`src/rtl/timer_pkg.sv`:
```
// Shared types for the countdown timer: FSM state encoding and a width helper.
package timer_pkg;

    // Timer FSM states; also exported on the debug state port.
    typedef enum logic [1:0] {
        IDLE  = 2'd0,
        RUN   = 2'd1,
        PAUSE = 2'd2,
        DONE  = 2'd3
    } state_e;

    // Bits needed to hold 0..modulus-1, never less than one bit.
    function automatic int unsigned cnt_width(input int unsigned modulus);
        return (modulus > 1) ? $clog2(modulus) : 1;
    endfunction

endpackage

```
`src/rtl/prescaler_tick.sv`:
```
// Prescaler: counts enabled cycles 0..PRESCALE-1 and flags the last one.
// tick is combinational so the owner sees it in the same cycle the phase
// reaches PRESCALE-1; the phase wraps to 0 on that edge.
module prescaler_tick
    import timer_pkg::*;
#(
    parameter int unsigned PRESCALE = 1
) (
    input  logic clk,
    input  logic reset,
    input  logic clear,
    input  logic enable,
    output logic tick
);

    localparam int unsigned     PW   = cnt_width(PRESCALE);
    localparam logic [PW-1:0]   LAST = PW'(PRESCALE - 1);

    logic [PW-1:0] r_phase;
    logic          w_at_last;

    assign w_at_last = (r_phase == LAST);
    assign tick      = enable && w_at_last;

    // Phase counter: cleared by reset/clear, advances only while enabled.
    always_ff @(posedge clk) begin
        if (reset || clear) begin
            r_phase <= '0;
        end else if (enable) begin
            r_phase <= w_at_last ? '0 : r_phase + 1'b1;
        end
    end

endmodule

```
`src/rtl/countdown_timer.sv`:
```
// Loadable countdown timer with prescaler, pause/resume and auto-reload.
// Input priority on each edge: reset > load > start > pause.
// done is a registered one-cycle pulse produced on every terminal count.
module countdown_timer
    import timer_pkg::*;
#(
    parameter int unsigned N        = 4,
    parameter int unsigned PRESCALE = 1
) (
    input  logic         clk,
    input  logic         reset,
    input  logic         load,
    input  logic [N-1:0] load_value,
    input  logic         start,
    input  logic         pause,
    input  logic         auto_reload,
    output logic [N-1:0] count,
    output logic         running,
    output logic         done,
    output state_e       dbg_state
);

    state_e       r_state;
    state_e       w_state_nxt;
    logic [N-1:0] r_count;
    logic [N-1:0] w_count_nxt;
    logic [N-1:0] r_reload;
    logic [N-1:0] w_reload_nxt;
    logic         r_done;
    logic         w_done_nxt;

    logic         w_hold;
    logic         w_pre_en;
    logic         w_pre_clear;
    logic         w_tick;

    // A pause request only takes effect when start is not also asserted.
    assign w_hold = pause && !start;

    // The prescaler runs only on RUN cycles that stay in RUN and keep their
    // count path; a pausing edge freezes the phase so resume picks it up.
    assign w_pre_en = (r_state == RUN) && !load && !w_hold;

    // Restart the phase on load and whenever a fresh countdown begins.
    assign w_pre_clear = load || (start && ((r_state == IDLE) || (r_state == DONE)));

    prescaler_tick #(
        .PRESCALE (PRESCALE)
    ) u_prescaler (
        .clk    (clk),
        .reset  (reset),
        .clear  (w_pre_clear),
        .enable (w_pre_en),
        .tick   (w_tick)
    );

    // Next-state and datapath decisions; everything defaults to hold.
    always_comb begin
        w_state_nxt  = r_state;
        w_count_nxt  = r_count;
        w_reload_nxt = r_reload;
        w_done_nxt   = 1'b0;

        if (load) begin
            w_state_nxt  = IDLE;
            w_count_nxt  = load_value;
            w_reload_nxt = load_value;
        end else begin
            case (r_state)
                IDLE: begin
                    if (start) begin
                        if (r_count != '0) begin
                            w_state_nxt = RUN;
                        end else begin
                            w_state_nxt = DONE;
                            w_done_nxt  = 1'b1;
                        end
                    end
                end
                RUN: begin
                    if (w_hold) begin
                        w_state_nxt = PAUSE;
                    end else if (w_tick) begin
                        if (r_count > N'(1)) begin
                            w_count_nxt = r_count - 1'b1;
                        end else if (auto_reload && (r_reload != '0)) begin
                            // Reload straight from 1 so count never shows 0.
                            w_count_nxt = r_reload;
                            w_done_nxt  = 1'b1;
                        end else begin
                            w_count_nxt = '0;
                            w_state_nxt = DONE;
                            w_done_nxt  = 1'b1;
                        end
                    end
                end
                PAUSE: begin
                    if (start) begin
                        w_state_nxt = RUN;
                    end
                end
                DONE: begin
                    w_count_nxt = '0;
                    if (start) begin
                        if (r_reload != '0) begin
                            w_count_nxt = r_reload;
                            w_state_nxt = RUN;
                        end else begin
                            w_done_nxt = 1'b1;
                        end
                    end
                end
                default: begin
                    w_state_nxt = IDLE;
                end
            endcase
        end
    end

    // State, count, reload and done registers with synchronous reset.
    always_ff @(posedge clk) begin
        if (reset) begin
            r_state  <= IDLE;
            r_count  <= '0;
            r_reload <= '0;
            r_done   <= 1'b0;
        end else begin
            r_state  <= w_state_nxt;
            r_count  <= w_count_nxt;
            r_reload <= w_reload_nxt;
            r_done   <= w_done_nxt;
        end
    end

    assign count     = r_count;
    assign running   = (r_state == RUN);
    assign done      = r_done;
    assign dbg_state = r_state;

endmodule
```
`config.mk`:
```
export PLATFORM = asap7
export DESIGN_NAME = countdown_timer
export DESIGN_NICKNAME = d
export VERILOG_FILES = /design/src/rtl/timer_pkg.sv /design/src/rtl/prescaler_tick.sv /design/src/rtl/countdown_timer.sv
export SDC_FILE = /design/constraint.sdc
export NUM_CORES = 1
export LEC_CHECK = 0
export BUFFER_PORTS_ARGS = -buffer_cell BUFx2_ASAP7_75t_R
export CAP_MARGIN = 5
export CELL_PAD_IN_SITES_DETAIL_PLACEMENT = 1
export CELL_PAD_IN_SITES_GLOBAL_PLACEMENT = 1
export CORE_ASPECT_RATIO = 0.75
export CORE_MARGIN = 0.75
export CORE_UTILIZATION = 41
export CORNER = BC
export CTS_CLUSTER_DIAMETER = 5
export CTS_CLUSTER_SIZE = 40
export DETAILED_ROUTE_END_ITERATION = 6
export GPL_TIMING_DRIVEN = 0
export PLACE_DENSITY_LB_ADDON = 0.1
export SETUP_SLACK_MARGIN = 2.0
export SYNTH_ARGS = -nofsm -noshare
export SYNTH_HDL_FRONTEND = slang
export SYNTH_SLANG_ARGS = --single-unit
```
`constraint.sdc`:
```
# times in ps, capacitances in fF
create_clock -name clk -period 243 [get_ports clk]
set_input_delay 72.9 -clock clk [delete_from_list [all_inputs] [get_ports clk]]
set_output_delay 72.9 -clock clk [all_outputs]
set_load 2 [all_outputs]
```
# [Word-level counts from Yosys, hierarchy flattened]
# Cells that the tools add are included.
[op_classes] add_sub_neg=2 mul=0 div=0 order_cmp=1 eq_ne=12 n_shift=0 mux=27 bitwise_logic=1 n_reduce_logical=19
[op_table] cell="$mux 4" n=7
[op_table] cell="$mux 2" n=9
[op_table] cell="$ne 3x3->1 const B" n=3
[op_table] cell="$mux 1" n=8
[op_table] cell="$pmux 2 s4" n=1
[op_table] cell="$pmux 4 s2" n=1
[op_table] cell="$reduce_bool 4->1" n=2
[op_table] cell="$reduce_and 7->1" n=1
[op_table] cell="$logic_and 1x1->1" n=6
[op_table] cell="$ne 2x2->1 const B" n=3
[op_table] cell="$eq 2x2->1 const B" n=2
[op_table] cell="$gt 4x1->1 const B" n=1
[op_table] cell="$sub 4x1->4 const B" n=1
[op_table] cell="$logic_not 1->1" n=3
[op_table] cell="$logic_or 1x1->1" n=3
[op_table] cell="$ne 3x1->1 const B" n=1
[op_table] cell="$ne 3x2->1 const B" n=1
[op_table] cell="$pmux 1 s3" n=1
[op_table] cell="$reduce_and 3->1" n=1
[op_table] cell="$reduce_bool 3->1" n=1
[op_table] cell="$eq 2x1->1 const B" n=1
[op_table] cell="$logic_not 2->1" n=1
[op_table] cell="$ne 2x1->1 const B" n=1
[op_table] cell="$reduce_or 2->1" n=1
[op_table] cell="other kinds (2)" n=2
[word_totals] reg_bits=12 latchBits=0 mem_bits_rw=0 romBits=0 output_inout_bits=8 wordCells=67 n_memories=0

# [Logic depth before layout (Yosys ltp)]
# Gate-level depths: netlist (run 1).
[depth] ltp_word=9 ltp_mapped=7 depth_no_buf=6

# [By module]
# A second synthesis (run 1) with hierarchy kept.
[hier_totals] hier_cells=105 area_unflattened_um2=12.320
[by_module_without_submodules] mod="countdown_timer" instances=1 cells_per_inst=104 area_each_um2=12.247 seq_area_each_um2=3.208
[by_module_without_submodules] mod="prescaler_tick" instances=1 cells_per_inst=1 area_each_um2=0.073 seq_area_each_um2=0.000

# [Worst setup path before layout (run 1)]
# Ideal clock, no wire load.
[synth_timing] path_type="input to register" startpoint="in load" endpoint="reg r_state[1] (netlist: dbg_state[1])" arrival_time_ps=186.3 path_slack_ps=41.7 path_stages=6 path_cell_list="BUFx6f INVx2 AND4x1 AO221x1 OA211x2 OA21x2"
[synth_between] elab_chain_len=6
[synth_lines] item="from (decl)" line_no="countdown_timer.sv:12" rtl="input logic load,"
[synth_lines] item="$logic_not 1->1" line_no="countdown_timer.sv:42" rtl="assign w_pre_en = (r_state == RUN) && !load && !w_hold;"
[synth_lines] item="$logic_and 1x1->1 (2 in series)" line_no="countdown_timer.sv:42"
[synth_lines] item="$logic_and 1x1->1" line_no="prescaler_tick.sv:23" rtl="assign tick = enable && w_at_last;"
[synth_lines] item="$ne 3x1->1 (no source line)"
[synth_lines] item="$reduce_and 7->1 (no source line)"
[synth_lines] item="to (signal assigned)" line_no="countdown_timer.sv:128" rtl="r_state <= w_state_nxt;"
[synth_lines] item="to (decl)" line_no="countdown_timer.sv:23" rtl="state_e r_state;"
# Several ways; a longest one is shown, not always the timed one.
# A chain may end at the register's enable or synchronous reset.

# [Worst setup path after layout (run 1)]
[layout_timing] startpoint="reg r_state[0] (netlist: dbg_state[0])" endpoint="out running"
[layout_between] elab_chain_len=1
[layout_lines] item="$eq 2x1->1" line_no="countdown_timer.sv:136" rtl="assign running = (r_state == RUN);"
[layout_lines] item="to (decl)" line_no="countdown_timer.sv:18" rtl="output logic running,"
# No other way between the ends.

==> results.yml, run 1 <==
status:
  outcome: "finished, final reports clean"
synth:
  synth_ff_type: "DFFHQNx1"
  synth_top_area_cell: "DFFHQNx1"
  yosysWarnings: 1
  yosysSeqAreaShare_pct: 29.9
  synth_fp_nets: 95
  syn_inst: 85
  netlist_top_cells_count: "11 x DFFHQNx1, 10 x INVx1, 8 x OA211x2"
  synth.most_common_cell: "DFFHQNx1"
  ys_types: 30
  synth_area_um2: 10.7
  ys_async_sr_fraction_pct: 0
  netlist.area_leader.share_pct: 29.9
  ys_top_cells_by_area: "DFFHQNx1 30%, OA211x2 8.7%, OA21x2 5.7%"
  ys_ff_latch: 11
  syn_area_per_cell_um2: 0.126
sta:
  tns_ps: 0
  rsz0062_at_grt: "no"
  relSlewSlack_pct: 86.9
  fin_worst_skew_ps: 1.52
  period_needed_ps: 202
  max_freq_mhz: 4940
  maxSlewViolCount: 0
  final-setup-viol-count: 0
  min_period_over_period_pct: 83.3
  fin_ws_ps: 40.6
  hold_viol: 0
  tightest_slew_ps: 41.8
global_route:
  use_m2_pct: 16.5
  grtUsagem3_pct: 11.2
  overflow: 0
  busiest_layer: "M2"
  track_usage_pct: 6.85
  grt_pass1_wl_um: 367
  m4_usage_pct: 2.87
  first_global_vias: 830
  grt_max_degree: 11
clock_network:
  root_buffer: "BUFx2"
  cts_buffer_depth: 2
  clkLatencyLatePin_ps: 30
  hold_buffers: 0
  cts.sinks: 11
  cts-buffers-inserted: 3
  cts_resized: 0
  htreeDepth: 1
  cts_tree: "built"
  postCtsSetupRepairBufs: 0
  clkTransAtPathRegs_ps: 16
worst_setup_path:
  end_kind: "output pin"
  path_class: "reg2out"
  startpoint_type: "flop"
  critPathLaunch: "dbg_state[0]"
  r2r-start: "count[1]"
  crit_arrival_ps: 129
  crit_fanout: 7
  required_ps: 170
floorplanning:
  fp.dieW_um: 7.41
  core_region_area_um2: 25.4
  io_pins: 18
  start_util_pct: 42.3
  chipHeight_um: 5.93
  die_area_um2: 44.0
  rows: 16
routing:
  detailedRoute.firstPassIterationCount: 2
  drc_errors: 0
  dr_wl_m3_um: 94
  dr_wl_m4_um: 16
  drtIter0Drc: 22
  vias: 865
  wire_per_inst_um: 1.61
  wirelength_um: 219
  wl_m2_um: 100
  viasPerCell: 6.36
  ant_nets: 0
finish:
  final_nets: 115
  drive_gt1_share_pct: 47.1
  syn_to_final_growth_pct: 21.6
  insertedDiodeCount: 0
pwr:
  sw_frac_of_total_pct: 31.7
  clock_power_share_pct: 24.9
  ir_worst_vdd_v: 0.00452
  pwr-share-comb_pct: 31.9
  netSwitchingPower_mw: 0.0583
  seqPwrFrac_pct: 43.2
  powerDensity_nw_per_um2: 14100
  power_leakage_nw: 7.94
  p_int_mw: 0.126
run:
  maxCapViolCount: 0
placement:
  gp_congestion: 0.478
  place_hpwl_um: 175
  post-place-ws_ps: 33.6
  port-buffer-count: 15
worst_hold_path:
  hold_start: "r_reload[3]"
  hold_path.class: "reg2reg"
-- placed cells by master, fill, tap and decap left out --
cell type and instances:
AND4x1 3, OR3x1 4, BUFx6f 4, DFFHQNx1 11, INVx3 1, INVx8 1
AND4x2 2, AOI22x1 2, NAND2x1 4, AO32x1 1, OAI22x1 1, AND3x1 2
NOR2x1 4, INVx2 1, OA22x2 1, OA211x2 8, OR4x1 1, OR2x2 1
XOR2x2 1, INVx1 10, BUFx2 20, AO21x1 3, AO221x1 1, OAI21x1 2
AND3x2 1, AND2x2 1, AOI211x1 3, OA21x2 6, OR3x2 1, AOI21x1 3
-- critical path, stage by stage (launching register included) --
cell and delay [ps]:
DFFHQNx1 40, BUFx6f 17, INVx3 7, NAND2x1 10
INVx1 8, BUFx2 16
-- cells by family (layout without fill, tap and decap cells) --
logic type | count (synthesis) | after routing | synth area share, %
XOR/XNOR | 1 | 1 | 1.49
buffers and inverters | 18 | 37 | 12.8
flip-flops | 11 | 11 | 29.9
AND/OR/NAND/NOR | 24 | 24 | 20.9
AO/OA/AOI/OAI | 31 | 31 | 35.0
-- sequential cells by signal (all words and copies together) (netlist names) --
register and count:
r_reload 4, done 1, dbg_state 2, count 4
-- area by class of cell --
class                      instances  area (µm²)
clock buffer                       4       0.292
fill                             185        12.4
timing repair buffer              15        1.09
inverter                          13       0.714
sequential                        11        3.21
tap                               32       0.933
buffer                             5       0.656
multi-input combinational         56        6.17
-- per-layer routing --
| metal | part of all wire (%) | vias up |
|---|---|---|
| M2 | 46 | 463 |
| M3 | 43 | 46 |
| M7 | 0 | - |
| M6 | 0 | 0 |
| M1 | - | 344 |
| M4 | 7.3 | 12 |
| M5 | 3.2 | 0 |
-- worst paths after layout --
kind	end	slack, ps	cells past startpoint
worst min register to register	r_reload[3]	39	1
worst max-delay path	running	41	5
worst min-delay path	r_reload[3]	39	1
worst max register to register	dbg_state[1]	60	5
-- per-stage QoR --
| stage | cells | hold slack, ps | cell area, µm² | util, % | power (mW) |
|---|---|---|---|---|---|
| 5_1_grt | 136 | 40.6 | 13.1 | 51.4 | 0.191 |
| 4_1_cts | 136 | 38.7 | 13.1 | 51.4 | 0.184 |
| 6_report | 136 | 38.7 | 13.1 | 51.4 | 0.184 |
| 3_3_place_gp | 132 | 38.4 | 12.8 | 50.2 | 0.140 |
| 3_5_place_dp | 132 | 38.3 | 12.8 | 50.2 | 0.140 |
| 2_1_floorplan | 85 | 36.0 | 10.7 | - | 0.128 |
-- power groups by stage --
| stage | Sequential [mW] | Combinational [mW] | Clock (mW) |
|---|---|---|---|
| global route | 0.0799 | 0.0616 | 0.0491 |
| global placement | 0.0816 | 0.0585 | 0 |
| CTS | 0.0795 | 0.0588 | 0.0461 |
| floorplan | 0.0809 | 0.0475 | 0 |
| finish | 0.0795 | 0.0586 | 0.0457 |
| detailed placement | 0.0817 | 0.0587 | 0 |
Power figures use the tool's default switching activity.
==> run 2: changes to the inputs <==
--- a/config.mk
+++ b/config.mk
@@ -5,13 +5,14 @@
 export SDC_FILE = /design/constraint.sdc
 export NUM_CORES = 1
 export LEC_CHECK = 0
+export ABC_AREA = 1
 export BUFFER_PORTS_ARGS = -buffer_cell BUFx2_ASAP7_75t_R
 export CAP_MARGIN = 5
 export CELL_PAD_IN_SITES_DETAIL_PLACEMENT = 1
 export CELL_PAD_IN_SITES_GLOBAL_PLACEMENT = 1
 export CORE_ASPECT_RATIO = 0.75
 export CORE_MARGIN = 0.75
-export CORE_UTILIZATION = 41
+export CORE_UTILIZATION = 38
 export CORNER = BC
 export CTS_CLUSTER_DIAMETER = 5
 export CTS_CLUSTER_SIZE = 40
==> constraint.sdc (replaced) <==
# times in ps, capacitances in fF
create_clock -name clk -period 178 [get_ports clk]
set_input_delay 53.4 -clock clk [delete_from_list [all_inputs] [get_ports clk]]
set_output_delay 53.4 -clock clk [all_outputs]
set_load 2 [all_outputs]
==> run 2 against run 1 <==
  * Critical path depth shrank 3
  * Clock skew grew 0.70 ps
  * Critical endpoint is now dbg_state[0]
  * Global-route usage shrank 0.19 points
  * Cell area grew 25%
  * Via count grew 16%
  * Worst hold slack gained 7.6 ps
  * First-iteration DRC count shrank 50%
==> results.yml, run 2 <==
status:
  outcome: "finished, final reports clean"
worst_setup_path:
  path_class: "reg2out"
  crit_fanout: 4
  end_kind: "output pin"
  reg2reg_depth: 7
  required_ps: 125
  crit_arrival_ps: 118
  startpoint_type: "flop"
floorplanning:
  fp.dieW_um: 8.31
  rows: 18
  chipHeight_um: 6.61
  io_pins: 18
  die_area_um2: 54.9
  core_region_area_um2: 33.1
  start_util_pct: 40.0
routing:
  drc_errors: 0
  wire_per_inst_um: 1.46
  wirelength_um: 259
  drtIter0Drc: 11
  viasPerCell: 5.69
  vias: 1007
  detailedRoute.firstPassIterationCount: 2
  ant_nets: 0
finish:
  final_cell_mix: "21 x BUFx2, 17 x NAND2x1, 15 x OAI21x1"
  insertedDiodeCount: 0
  syn_to_final_growth_pct: 23.6
  final_common_cell: "BUFx2"
  fin_cells: 177
  final_nets: 152
  drive_gt1_share_pct: 34.8
sta:
  fin_ws_ps: 6.19
  relSlewSlack_pct: 81.1
  max_freq_mhz: 5820
  whs_ps: 46.3
  final-setup-viol-count: 0
  hold_viol: 0
  rsz0062_at_grt: "no"
  fin_worst_skew_ps: 2.22
  period_needed_ps: 172
  tns_ps: 0
  tightest_slew_ps: 60.3
  min_period_over_period_pct: 96.5
  maxSlewViolCount: 0
clock_network:
  root_buffer: "BUFx2"
  cts_buffer_depth: 2
  cts-buffers-inserted: 3
  clkLatencyLatePin_ps: 31
  clkTransAtPathRegs_ps: 18
  hold_buffers: 0
  htreeDepth: 1
  cts.sinks: 11
  cts_tree: "built"
placement:
  place_inst: 169
  post-place-ws_ps: -1.21
  place_hpwl_um: 220
  port-buffer-count: 17
  gp_congestion: 0.506
synth:
  synth_fp_nets: 126
  synth_compound_area_share_pct: 31.8
  synth_top_area_cell: "DFFHQNx1"
  synth.most_common_cell: "NAND2x1"
  synthAdderAreaFrac_pct: 0
  ys_ff_latch: 11
  netlist_top_cells_count: "17 x NAND2x1, 15 x OAI21x1, 14 x INVx1"
  netlist.area_leader.share_pct: 24.3
  ys_top_cells_by_area: "DFFHQNx1 24%, OAI21x1 13%, NAND2x1 11%"
  synth_area_um2: 13.2
  yosysWarnings: 1
  ys_async_sr_fraction_pct: 0
  synth_ff_type: "DFFHQNx1"
  ys_types: 19
  syn_inst: 116
  synth_xor_area_share_pct: 1.21
  synth-simple-area-share_pct: 33.6
  syn_area_per_cell_um2: 0.114
  yosysSeqAreaShare_pct: 24.3
  synth_comb_area_leader: "simple AND/OR/NAND/NOR gates"
pwr:
  powerDensity_nw_per_um2: 18800
  power_leakage_nw: 9.41
  seqPwrFrac_pct: 35.0
  pwr-share-comb_pct: 34.0
  ir_worst_vdd_v: 0.00438
  sw_frac_of_total_pct: 34.4
  p_int_mw: 0.202
  clock_power_share_pct: 31.0
  finalPower_mw: 0.308
  netSwitchingPower_mw: 0.106
worst_hold_path:
  holdPathStages: 4
  hold_path.class: "in2reg"
global_route:
  grt_max_degree: 11
  first_global_vias: 1022
  overflow: 0
  track_usage_pct: 6.66
  grt_pass1_wl_um: 446
run:
  maxCapViolCount: 0
## run 2: changes by cell type after synthesis, moves of 4 or more
cell | before | now
INVx1 | 10 | 14
OAI21x1 | 2 | 15
NOR2x1 | 4 | 12
NAND2x1 | 4 | 17
OA211x2 | 8 | 0
BUFx6f | 4 | 0
INVx2 | 1 | 7
AND2x2 | 1 | 5
AOI21x1 | 3 | 12
## run 2: area by class of cell
cell class              count  area [µm²]
repair buffers             21        1.59
plain buffers               1      0.0729
fillers                   249        16.7
multi-input cells          82        8.81
well taps                  36        1.05
flip-flops and latches     11        3.24
clock buffers               4       0.452
inverters                  22        1.14
## run 2: timing repair
| action | 4_1_cts | 5_1_grt |
|---|---|---|
| setup buffers | 3 | 1 |
| pin swaps | 0 | 0 |
| endpoints found under the setup margin | 2 | 1 |
| resized for setup | 2 | 0 |
## run 2: power groups by stage
stage	Sequential [mW]	Clock [mW]	Combinational [mW]
floorplan	0.111	0	0.0826
global placement	0.112	0	0.101
detailed placement	0.112	0	0.101
CTS	0.108	0.0975	0.105
global route	0.108	0.0996	0.110
finish	0.108	0.0956	0.105
## run 2: per-stage QoR
step | cell area, µm² | utilization, %
final | 16.3 | 49.4
after global placement | 15.5 | 46.9
after detailed placement | 15.5 | 46.9
after floorplan | 13.2 | -
after global routing | 16.3 | 49.4
after CTS | 16.3 | 49.2
## run 2: routing by layer
metal	share of wire (%)	wire, µm	track usage, %	vias up
M4	6.2	16	2.90	13
M2	46	120	15.6	543
M5	2.3	6	1.17	0
M6	0	0	0	0
M7	0	0	0	-
M1	-	-	-	420
M3	45	116	12.6	31
## run 2: cells by family after synthesis
| group | count (synthesis) |
|---|---|
| and+or+nand+nor | 44 |
| xor gates and xnor gates | 1 |
| DFF | 11 |
| AOI/OAI and AO/OA | 37 |
| buffers and inverters | 23 |
## run 2: path summary, 6_finish.rpt
path,start,end,slack (ps)
max,dbg_state[0],dbg_state[0],6
min reg2reg,r_reload[1],count[1],52
max reg2reg,dbg_state[0],count[2],14
min,load_value[0],count[0],46
## run 2: worst max-delay path: stages (launching register included)
cell,delay (ps)
DFFHQNx2,53
INVx2,15
BUFx2,18
==> run 3: changes to the inputs <==
--- a/config.mk
+++ b/config.mk
@@ -18,7 +18,7 @@
 export CTS_CLUSTER_SIZE = 40
 export DETAILED_ROUTE_END_ITERATION = 6
 export GPL_TIMING_DRIVEN = 0
-export PLACE_DENSITY_LB_ADDON = 0.1
+export PLACE_DENSITY = 0.87
 export SETUP_SLACK_MARGIN = 2.0
 export SYNTH_ARGS = -nofsm -noshare
 export SYNTH_HDL_FRONTEND = slang
==> run 3 against run 2 <==
  * Sequential share of layout area increased by 0.30 points
  * Die area unchanged
  * Critical path depth increased by 1
  * Wire length increased by 2.7%
  * Final cell count decreased by 0.56%
  * First-iteration DRC count decreased by 45%
  * Via count decreased by 1.8%
  * Global-route usage increased by 0.45 points
  * Setup slack improved by 0.72 ps
  * Non-clock buffer count decreased by 1
  * Flip-flop and latch count unchanged
  * Largest cell class unchanged
==> results.yml, run 3 (same netlist as run 2, synthesis figures left out) <==
floorplanning:
  fp.dieW_um: 8.31
  start_util_pct: 40.0
  chipHeight_um: 6.61
  io_pins: 18
  core_region_area_um2: 33.1
  rows: 18
  die_area_um2: 54.9
sta:
  final-setup-viol-count: 0
  max_freq_mhz: 5840
  hold_viol: 0
  period_needed_ps: 171
  min_period_over_period_pct: 96.1
  tightest_slew_ps: 59.6
  maxSlewViolCount: 0
  fin_worst_skew_ps: 1.49
  relSlewSlack_pct: 81.4
  fin_ws_ps: 6.91
  rsz0062_at_grt: "no"
worst_setup_path:
  crit_slowest_cell: "DFFHQNx2"
  crit_fanout: 5
  r2r_end: "count[0]"
  end_kind: "output pin"
  r2r-start: "dbg_state[0]"
  required_ps: 125
  reg2reg_depth: 8
  path_class: "reg2out"
  startpoint_type: "flop"
  crit_arrival_ps: 118
  r2r_setup_slack_ps: 15
  crit_chain: "INVx6 -> NOR2x2 -> BUFx2"
  max_stage_delay_ps: 51
pwr:
  powerDensity_nw_per_um2: 17000
  finalPower_mw: 0.274
  power_leakage_nw: 9.13
  ir_worst_vdd_v: 0.00307
placement:
  place_hpwl_um: 228
  place_area_um2: 15.5
  port-buffer-count: 17
  gp_congestion: 0.505
  post-place-ws_ps: -1.04
clock_network:
  cts.sinks: 11
  clkLatencyLatePin_ps: 30
  clkTransAtPathRegs_ps: 16
  cts_buffer_depth: 2
  root_buffer: "BUFx2"
  htreeDepth: 1
  hold_buffers: 0
  cts-buffers-inserted: 3
  cts_tree: "built"
global_route:
  overflow: 0
  first_global_vias: 1049
  track_usage_pct: 7.11
  grt_max_degree: 11
  grt_pass1_wl_um: 473
finish:
  final_nets: 151
  final_cell_mix: "22 x BUFx2, 17 x NAND2x1, 15 x OAI21x1"
  fillerInstances: 252
  drive_gt1_share_pct: 34.3
  syn_to_final_growth_pct: 21.7
  final_common_cell: "BUFx2"
  post-route-util_pct: 48.7
  insertedDiodeCount: 0
  fin_area_um2: 16.1
routing:
  detailedRoute.firstPassIterationCount: 2
  drc_errors: 0
  viasPerCell: 5.62
  vias: 989
  wire_per_inst_um: 1.51
  wirelength_um: 266
  ant_nets: 0
  drtIter0Drc: 6
worst_hold_path:
  holdPathStages: 4
  hold_end: "count[0]"
  hold_path.class: "in2reg"
  hold_start: "load_value[0]"
run:
  maxCapViolCount: 0
status:
  outcome: "finished, final reports clean"
## run 3: changes by cell type in the layout (fill, tap and decap cells not counted), sizes merged
cell  before  now
BUF       26   25
## run 3: worst max path at each step
| stage | startpoint | end | slack [ps] |
|---|---|---|---|
| 2_1_floorplan | dbg_state[0] | count[2] | 22 |
| 3_3_place_gp | start | count[0] | 0.3 |
| 3_5_place_dp | start | count[0] | -1 |
| 4_1_cts | dbg_state[1] | running | 6 |
| 5_1_grt | dbg_state[1] | running | 2 |
| 6_report | dbg_state[1] | running | 7 |
## run 3: final cells by class
type	count	area [µm²]	share of cell area, %
plain buffers	1	0.0729	0.453
inverters	22	1.14	7.07
clock buffers	4	0.292	1.81
well taps	36	1.05	6.52
flip-flops and latches	11	3.24	20.1
repair buffers	20	1.50	9.33
multi-input cells	82	8.81	54.7
## run 3: metrics by stage
stage	instances	setup TNS (ps)	hold slack [ps]
floorplan	116	0	48.7
global placement	169	0	51.9
detailed placement	169	-1.04	52.2
CTS	176	0	47.9
global route	176	0	47.7
finish	176	0	48.0
## run 3: metal layers
metal,up-vias,GRT usage [%],wire length [µm]
M4,10,2.82,17
M7,-,0,0
M6,0,0,0
M3,44,13.3,123
M1,418,-,-
M2,517,16.3,117
M5,0,2.33,8
## run 3: where the power goes
| group | internal [mW] | total [mW] | switching, mW |
|---|---|---|---|
| Combinational | 0.0400 | 0.104 | 0.0643 |
| Sequential | 0.101 | 0.108 | 0.00634 |
| Clock | 0.0298 | 0.0622 | 0.0323 |
| Total | 0.171 | 0.274 | 0.103 |
## run 3: repair_timing
item,CTS,global route
setup endpoints to repair,2,0
setup buffers,3,0
resized for setup,2,0
## run 3: worst max-delay path: cells and delay by family, from the launching register on
kind / cells / cell delay (ps)
flip-flops: 1 / 51
buffers and inverters: 2 / 28
AND/OR/NAND/NOR: 1 / 8
